[src/rtl/muldiv_ctrl.sv]
// Multi-cycle MULT/MULTU/DIV/DIVU sequencer beside the EX-stage ALU; result on a {hi,lo} pair.
// Latency: multiply MUL_LAT+1 cycles after accept, divide WIDTH+1, divide-by-zero 1 (valid in DONE).
// Backpressure: stall freezes IF..EX from accept through the last busy cycle; flush aborts at once.
module muldiv_ctrl #(
  parameter int WIDTH   = 32,
  parameter int MUL_LAT = 2
) (
  input  logic             clk,
  input  logic             rst_n,
  input  logic             start_mul,
  input  logic             start_div,
  input  logic             sign,
  input  logic             flush,
  input  logic [WIDTH-1:0] op_a,
  input  logic [WIDTH-1:0] op_b,
  output logic             stall,
  output logic             busy,
  output logic             valid,
  output logic [WIDTH-1:0] hi,
  output logic [WIDTH-1:0] lo
);

  localparam int NMAX = (WIDTH > MUL_LAT) ? WIDTH : MUL_LAT;
  localparam int CW   = $clog2(NMAX + 1);

  localparam logic [1:0] S_IDLE = 2'd0;
  localparam logic [1:0] S_MUL  = 2'd1;
  localparam logic [1:0] S_DIV  = 2'd2;
  localparam logic [1:0] S_DONE = 2'd3;

  localparam logic [CW-1:0] MUL_LAST = CW'(MUL_LAT - 1);
  localparam logic [CW-1:0] DIV_LAST = CW'(WIDTH - 1);

  logic [1:0]       state;
  logic [1:0]       state_nxt;
  logic [CW-1:0]    cnt;
  logic [WIDTH-1:0] a_q;
  logic [WIDTH-1:0] b_q;
  logic             sign_q;
  logic [WIDTH-1:0] quo_q;
  logic [WIDTH-1:0] rem_q;

  logic             start_any;
  logic             accept;
  logic             div_by_zero;
  logic             mul_last;
  logic             div_last;

  // Multiply datapath: full-width product of the latched operands.
  logic [2*WIDTH-1:0] ext_a;
  logic [2*WIDTH-1:0] ext_b;
  logic [2*WIDTH-1:0] product;

  // Divide datapath: one restoring step per DIV cycle on magnitudes.
  logic [WIDTH-1:0] div_b_mag;
  logic [WIDTH:0]   shifted;
  logic             ge;
  logic [WIDTH-1:0] rem_nxt;
  logic [WIDTH-1:0] quo_nxt;
  logic             neg_quo;
  logic             neg_rem;
  logic [WIDTH-1:0] quo_fin;
  logic [WIDTH-1:0] rem_fin;

  assign start_any   = start_mul | start_div;
  assign accept      = (state == S_IDLE) & start_any & ~flush;
  // Mul wins when both starts are high, so only a pure divide can short-circuit on zero.
  assign div_by_zero = ~start_mul & (op_b == '0);
  assign mul_last    = (state == S_MUL) & (cnt == MUL_LAST);
  assign div_last    = (state == S_DIV) & (cnt == DIV_LAST);

  assign ext_a   = sign_q ? {{WIDTH{a_q[WIDTH-1]}}, a_q} : {{WIDTH{1'b0}}, a_q};
  assign ext_b   = sign_q ? {{WIDTH{b_q[WIDTH-1]}}, b_q} : {{WIDTH{1'b0}}, b_q};
  assign product = ext_a * ext_b;

  assign div_b_mag = (sign_q & b_q[WIDTH-1]) ? -b_q : b_q;
  assign shifted   = {rem_q, quo_q[WIDTH-1]};
  assign ge        = shifted >= {1'b0, div_b_mag};
  // Partial remainder is always below the divisor, so the W-bit difference is exact.
  assign rem_nxt   = ge ? (shifted[WIDTH-1:0] - div_b_mag) : shifted[WIDTH-1:0];
  assign quo_nxt   = {quo_q[WIDTH-2:0], ge};
  assign neg_quo   = sign_q & (a_q[WIDTH-1] ^ b_q[WIDTH-1]);
  assign neg_rem   = sign_q & a_q[WIDTH-1];
  assign quo_fin   = neg_quo ? -quo_nxt : quo_nxt;
  assign rem_fin   = neg_rem ? -rem_nxt : rem_nxt;

  // Pipeline-facing status; stall is forced low in reset so a held start cannot freeze the core.
  assign busy  = (state == S_MUL) | (state == S_DIV);
  assign valid = (state == S_DONE) & ~flush;
  assign stall = rst_n & ~flush & (((state == S_IDLE) & start_any) | busy);

  // Next-state selection; flush overrides everything and returns to IDLE.
  always_comb begin
    state_nxt = state;
    case (state)
      S_IDLE: begin
        if (accept) begin
          if (start_mul)        state_nxt = S_MUL;
          else if (div_by_zero) state_nxt = S_DONE;
          else                  state_nxt = S_DIV;
        end
      end
      S_MUL:   if (cnt == MUL_LAST) state_nxt = S_DONE;
      S_DIV:   if (cnt == DIV_LAST) state_nxt = S_DONE;
      S_DONE:  state_nxt = S_IDLE;
      default: state_nxt = S_IDLE;
    endcase
    if (flush) state_nxt = S_IDLE;
  end

  // State register.
  always_ff @(posedge clk or negedge rst_n) begin
    if (!rst_n) state <= S_IDLE;
    else        state <= state_nxt;
  end

  // Iteration counter: cleared on accept and on any state change, advanced while busy.
  always_ff @(posedge clk or negedge rst_n) begin
    if (!rst_n)                              cnt <= '0;
    else if (accept || (state_nxt != state)) cnt <= '0;
    else if (busy)                           cnt <= cnt + CW'(1);
  end

  // Operand capture at accept; the forwarded inputs may change freely afterwards.
  always_ff @(posedge clk or negedge rst_n) begin
    if (!rst_n) begin
      a_q    <= '0;
      b_q    <= '0;
      sign_q <= 1'b0;
    end else if (accept) begin
      a_q    <= op_a;
      b_q    <= op_b;
      sign_q <= sign;
    end
  end

  // Divider working registers: quotient shifts in from the dividend magnitude.
  always_ff @(posedge clk or negedge rst_n) begin
    if (!rst_n) begin
      quo_q <= '0;
      rem_q <= '0;
    end else if (accept) begin
      quo_q <= (sign & op_a[WIDTH-1]) ? -op_a : op_a;
      rem_q <= '0;
    end else if ((state == S_DIV) && !flush) begin
      quo_q <= quo_nxt;
      rem_q <= rem_nxt;
    end
  end

  // Result registers load on DONE entry only, so they hold across flushes and idle time.
  always_ff @(posedge clk or negedge rst_n) begin
    if (!rst_n) begin
      hi <= '0;
      lo <= '0;
    end else if (accept && !start_mul && div_by_zero) begin
      hi <= op_a;
      lo <= '1;
    end else if (mul_last && !flush) begin
      hi <= product[2*WIDTH-1:WIDTH];
      lo <= product[WIDTH-1:0];
    end else if (div_last && !flush) begin
      hi <= rem_fin;
      lo <= quo_fin;
    end
  end

endmodule

[config.mk]
export PLATFORM = asap7
export DESIGN_NAME = muldiv_ctrl
export DESIGN_NICKNAME = d
export VERILOG_FILES = /design/src/rtl/muldiv_ctrl.sv
export SDC_FILE = /design/constraint.sdc
export NUM_CORES = 2
export LEC_CHECK = 0
export BUFFER_PORTS_ARGS = -buffer_cell BUFx2_ASAP7_75t_R
export CORE_AREA = 3 3 53.1 40.8
export CORNER = BC
export CTS_CLUSTER_SIZE = 28
export DETAILED_ROUTE_END_ITERATION = 8
export DIE_AREA = 0 0 56.1 43.8
export PLACE_DENSITY_LB_ADDON = 0.3
export RECOVER_POWER = 25
export SLEW_MARGIN = 15
export SYNTH_ARGS = -nofsm -noshare
export SYNTH_HDL_FRONTEND = slang
export SYNTH_SLANG_ARGS = --single-unit
export TNS_END_PERCENT = 50
[constraint.sdc]
# times in ps, capacitances in fF
create_clock -name clk -period 1630 [get_ports clk]
set_input_delay 489 -clock clk [delete_from_list [all_inputs] [get_ports clk]]
set_output_delay 489 -clock clk [all_outputs]
set_load 3 [all_outputs]
After elaboration in Yosys (flattened, before gate mapping)
Cells that the tools add are included.

storage, ports and cells
  register bits = 201
  bits of input ports = 70
  output and inout port bits = 67
  logic and storage cells = 80

operators by class
  $add $sub $neg = 6
  multipliers = 1
  magnitude comparators = 1
  eq/ne operators = 6
  mux-type cells = 26
  bitwise logic cells = 18
  reduce and logical (&&, ||, !) cells = 13

operators by type and width
  operator                                       count
  two-way mux 32 bit                             15
  two-way mux 64 bit                             2
  negation 32 bit                                4
  multiplier 64 x 64 -> 64 bit                   1
  >= comparator 33 x 32 -> 1 bit                 1
  zero test 32 bit                               1
  subtractor 32 bit                              1
  bitwise AND 1 bit                              12
  two-way mux 6 bit                              2
  two-way mux 2 bit                              5
  one-hot mux 2 bit (4 select lines)             1
  adder 6 x 1 -> 6 bit, second input constant    1
  == test 6 x 1 -> 1 bit, second input constant  1
  == test 6 x 5 -> 1 bit, second input constant  1
  logical AND 1 bit                              5
  == test 2 bit, second input constant           2
  nonzero test 2 bit                             2
  bitwise OR 1 bit                               3
  nonzero test 3 bit                             1
  == test 2 x 1 -> 1 bit, second input constant  1
  zero test 1 bit                                2
  zero test 2 bit                                1
  inequality test 2 bit                          1
  NOT 1 bit                                      2
  other kinds (3)                                3

Depth between registers and ports, before layout
  depth after elaboration = 10
  mapped depth = 43

Worst setup path after synthesis
OpenSTA, ideal clock, no wires.

  path kind = flip-flop to flip-flop
  start point = register sign_q
  end point = register hi[31]
  library setup time = 14.7 ps
  data arrival time = 1113.0 ps
  slack = 502.2 ps
  stages on the path, launching flop included = 42
  path buffers = 9
  period minus slack after synthesis = 1127.8 ps
  path through = DFFASRHQNx1 > BUFx6f > OR2x2 > BUFx6f > BUFx2 > BUFx2 > BUFx2 > BUFx2 > BUFx2 > BUFx2 > BUFx2 > NOR2x1 > FAx1 > INVx1 > FAx1 > FAx1 > FAx1 > FAx1 > (+6 left out) > INVx1 > FAx1 > XNOR2x2 > XNOR2x2 > XNOR2x2 > XNOR2x2 > XNOR2x2 > XNOR2x2 > XNOR2x2 > XNOR2x2 > XNOR2x2 > XNOR2x2 > XNOR2x2 > AND3x1 > OR2x2 > AO221x1 > AOI211x1 > AO31x2

on the way
  cells in the longest elaborated chain, start to end = 9
  elaborated cells between the ends (all ways) = 14

RTL lines
  element                                                              line    text
  start: declaration                                                   39      logic sign_q;
  start signal: assignment                                             133     sign_q <= sign;
  bitwise AND 1 bit                                                    76      assign div_b_mag = (sign_q & b_q[WIDTH-1]) ? -b_q : b_q;
  two-way mux 32 bit                                                   76
  subtractor 32 bit or >= comparator 33 x 32 -> 1 bit (tied branches)  80, 78
  two-way mux 32 bit                                                   80      assign rem_nxt = ge ? (shifted[WIDTH-1:0] - div_b_mag) : shifted[WIDTH-1:0];
  negation 32 bit                                                      85      assign rem_fin = neg_rem ? -rem_nxt : rem_nxt;
  two-way mux 32 bit                                                   85
  two-way mux 32 bit                                                   162     end else if (div_last && !flush) begin
  two-way mux 32 bit (*)                                               159     end else if (mul_last && !flush) begin
  two-way mux 32 bit (*)                                               156     end else if (accept && !start_mul && div_by_zero) begin
  end signal: assignment                                               157     hi <= op_a;
  end signal: assignment                                               160     hi <= product[2*WIDTH-1:WIDTH];
  end signal: assignment                                               163     hi <= rem_fin;
  end: declaration                                                     19      output logic [WIDTH-1:0] hi,

Every way passes the cells marked *; elsewhere a longest branch is shown, timed or not. The select of a mux whose other input is x is not followed.
A chain may end at the register's enable or synchronous reset.

Final worst setup path
  start point = register b_q[2]
  end point = register hi[30]

on the way
  cells in the longest elaborated chain, start to end = 9
  elaborated cells between the ends (all ways) = 12

RTL lines
  element                                                              line    text
  start: declaration                                                   38      logic [WIDTH-1:0] b_q;
  start signal: assignment                                             132     b_q <= op_b;
  negation 32 bit                                                      76
  two-way mux 32 bit                                                   76
  subtractor 32 bit or >= comparator 33 x 32 -> 1 bit (tied branches)  80, 78
  two-way mux 32 bit                                                   80
  negation 32 bit                                                      85
  two-way mux 32 bit                                                   85
  two-way mux 32 bit                                                   162
  two-way mux 32 bit (*)                                               159
  two-way mux 32 bit (*)                                               156

Marked as above.

==> summary.md <==
| Metric | Value |
|---|---|
| Critical path class | `reg -> reg` |
| Non-filler instance count after layout | `8724` |
| Global-route wire length before repair | `39.1 mm` |
| Least-Margin Pin Slew | `358 ps` |
| Starting Density | `48.8%` |
| Hold slack final | `38.9 ps` |
| FMAX | `0.819 GHz` |
| Vias/cell | `7.86` |
| Period minus WS final | `1220 ps` |
| Area delta synth->final | `1.57%` |
| Ant diodes | `0` |
| Cells on Worst Hold Path | `1` |
| # DRC | `0` |
| Number of port buffers | `136` |
| Cell count after synthesis | `8281` |
| Post-CTS setup buffers | `0` |
| Hold_buf cts | `0` |
| Worst Reg-to-Reg Cells | `29` |
| Final period utilization | `74.9%` |
| GP Congestion | `0.665` |
| Worst Path Arrival | `1282 ps` |
| Placement Rows | `139` |
| Vias in the first global route | `61300` |
| Final WL | `27.0 mm` |
| Routed len/inst | `3.09 µm` |
| Final Hold Violating Endpoints | `0` |
| Area of the core | `1880 µm²` |
| Top cell by count, worst path | `FAx1` |
| Die height | `43.8 µm` |
| Synth Flop Type | `DFFASRHQNx1` |
| Clk slew on worst S/H paths | `18 ps` |
| Most frequent cells in the layout | `INVx1, FAx1, NOR2x1, XNOR2x2, AO21x1` |
| Status | `finished, violations left` |
| Setup skew after layout | `10.2 ps` |
| Synthesized area per cell | `0.111 µm²` |
| Gr ovfl total | `0` |
| Nets | `9592` |
| Area of the mapped netlist | `917 µm²` |
| Ports | `137` |
| Max_slew headroom | `-11.9%` |
| Clk buf depth | `3` |
| Post-Place Worst Slack | `428 ps` |
| Smallest setup slack after layout | `410 ps` |
| Max-slew violation count | `56` |
| Placed cell count | `8701` |
| Setup-failing EPs final | `0` |
| Drt initial violations | `1766` |
| Share of layout cells above drive strength 1 | `25.4%` |
| Worst path max stage delay | `154 ps` |
| Placed wire-length estimate | `22.1 mm` |
| H-Tree Depth | `1` |
| Distinct cells, synth | `53` |
| Failing checks | `slew limit` |
| Max FO, Critical Path | `20` |
| CP Capture Type | `register` |
| Register-to-register path setup slack | `410 ps` |
| Die Wd | `56.1 µm` |
| Root Driver | `BUFx16f` |
| Layout fillers | `9968` |
| CTS tree | `done` |
| Total GRT Usage | `13.0%` |
| Synth async-reset ratio | `100%` |
| Clock Latency Late Sink | `67 ps` |
| Max cap viols | `0` |
| Ys Warns | `1` |
| Worst min path class | `reg -> reg` |
| Post-synthesis sequential area ratio | `8.31%` |
| Most common cell after layout, fill and taps aside | `INVx1` |
| Worst path required time | `1691 ps` |
| Post_cts resized | `0` |
| Total number of vias | `68500` |
| Fin Setup TNS | `0 ps` |
| Post-synthesis sequential element count | `201` |
| CP max-delay cell | `FAx1` |
| # clock sinks | `201` |
| 1st-pass router iterations | `6` |
| CP Launch Type | `register` |
| Post-DRT Antenna Nets | `0` |
| Largest net degree at the start of global routing | `98` |
| Die footprint | `2460 µm²` |
| CTS buffer count | `13` |
| RSZ-0062 raised after global routing | `false` |
==> cell type report <==
type	count	area, µm²	area share, %
Inverter	2308	101	10.8
Tie cell	201	8.79	0.943
Tap cell	419	12.2	1.31
Clock inverter	9	1.21	0.130
Multi-Input combinational cell	5337	708	75.9
Sequential cell	201	76.2	8.18
Timing Repair Buffer	236	19.5	2.09
Clock buffer	13	5.34	0.573
==> metal layers <==
layer	up-vias	wire length, µm	GRT usage [%]
M1	21500	-	-
M2	39500	8360	30.5
M3	7016	12000	23.8
M4	511	6100	8.09
M5	24	552	1.48
M6	0	18	0.0197
M7	-	0	0
==> critical path: cells and delay by family, from the launching register on <==
| kind | cells | cell delay [ps] |
|---|---|---|
| buffers and inverters | 5 | 141 |
| AND/OR/NAND/NOR | 4 | 94 |
| XOR/XNOR | 5 | 182 |
| flip-flops | 1 | 103 |
| AO/OA/AOI/OAI | 2 | 44 |
| adder cells (fa/ha/maj) | 13 | 638 |
==> logic make-up (layout without fill, tap and decap cells) <==
family | Yosys count | count (layout) | synth area share [%]
AO/OA/AOI/OAI | 809 | 809 | 10.1
XOR/XNOR | 845 | 845 | 14.8
adder cells (fa/ha/maj) | 1437 | 1437 | 30.3
buffers and inverters | 2742 | 2566 | 14.6
flip-flops | 201 | 201 | 8.31
other | 1 | 201 | 0.00477
AND/OR/NAND/NOR | 2246 | 2246 | 22.0
==> flip-flops by register name (all words and copies together), names as in the netlist <==
name	count
b_q	32
lo	32
quo_q	32
sign_q	1
hi	32
cnt	6
rem_q	32
a_q	32
state	2
==> cell usage after synthesis, drive strengths merged, types with 20 or more instances <==
library cell / instances / share of area (%)
OA21: 144 / 1.6
OR3: 208 / 2.0
OR4: 51 / 0.57
OAI21: 82 / 1.0
DFFASRHQN: 201 / 8.3
AO21: 269 / 2.6
OA211: 80 / 1.0
AND3: 134 / 1.3
NAND2: 159 / 1.5
INV: 2308 / 11
XOR2: 237 / 4.1
AND4: 36 / 0.40
FA: 1224 / 27
AOI21: 56 / 0.71
OR2: 250 / 2.4
BUF: 434 / 3.6
NOR2: 1092 / 10
AND2: 252 / 2.4
OR5: 25 / 0.32
OAI22: 20 / 0.32
AO22: 34 / 0.49
MAJ: 213 / 3.0
XNOR2: 608 / 11
==> stage by stage <==
step / utilization [%] / cell area, µm²
floorplan: - / 926
global placement: 49.3 / 925
detailed placement: 49.3 / 925
CTS: 49.6 / 932
global route: 49.6 / 932
finish: 49.6 / 932
==> worst paths after layout <==
kind | start | end
min reg2reg | lo[24]$_DFFE_PN0P_ | lo[24]$_DFFE_PN0P_
max | b_q[2]$_DFFE_PN0P_ | hi[30]$_DFFE_PN0P_
min in group asynchronous | rst_n | b_q[10]$_DFFE_PN0P_
max reg2reg | b_q[2]$_DFFE_PN0P_ | hi[30]$_DFFE_PN0P_
max in group asynchronous | rst_n | cnt[3]$_DFFE_PN0P_
min | lo[24]$_DFFE_PN0P_ | lo[24]$_DFFE_PN0P_
Power is left out: the tool's default activity adds up to more than one toggle a clock period on the data nets, which glitch-free logic cannot reach.
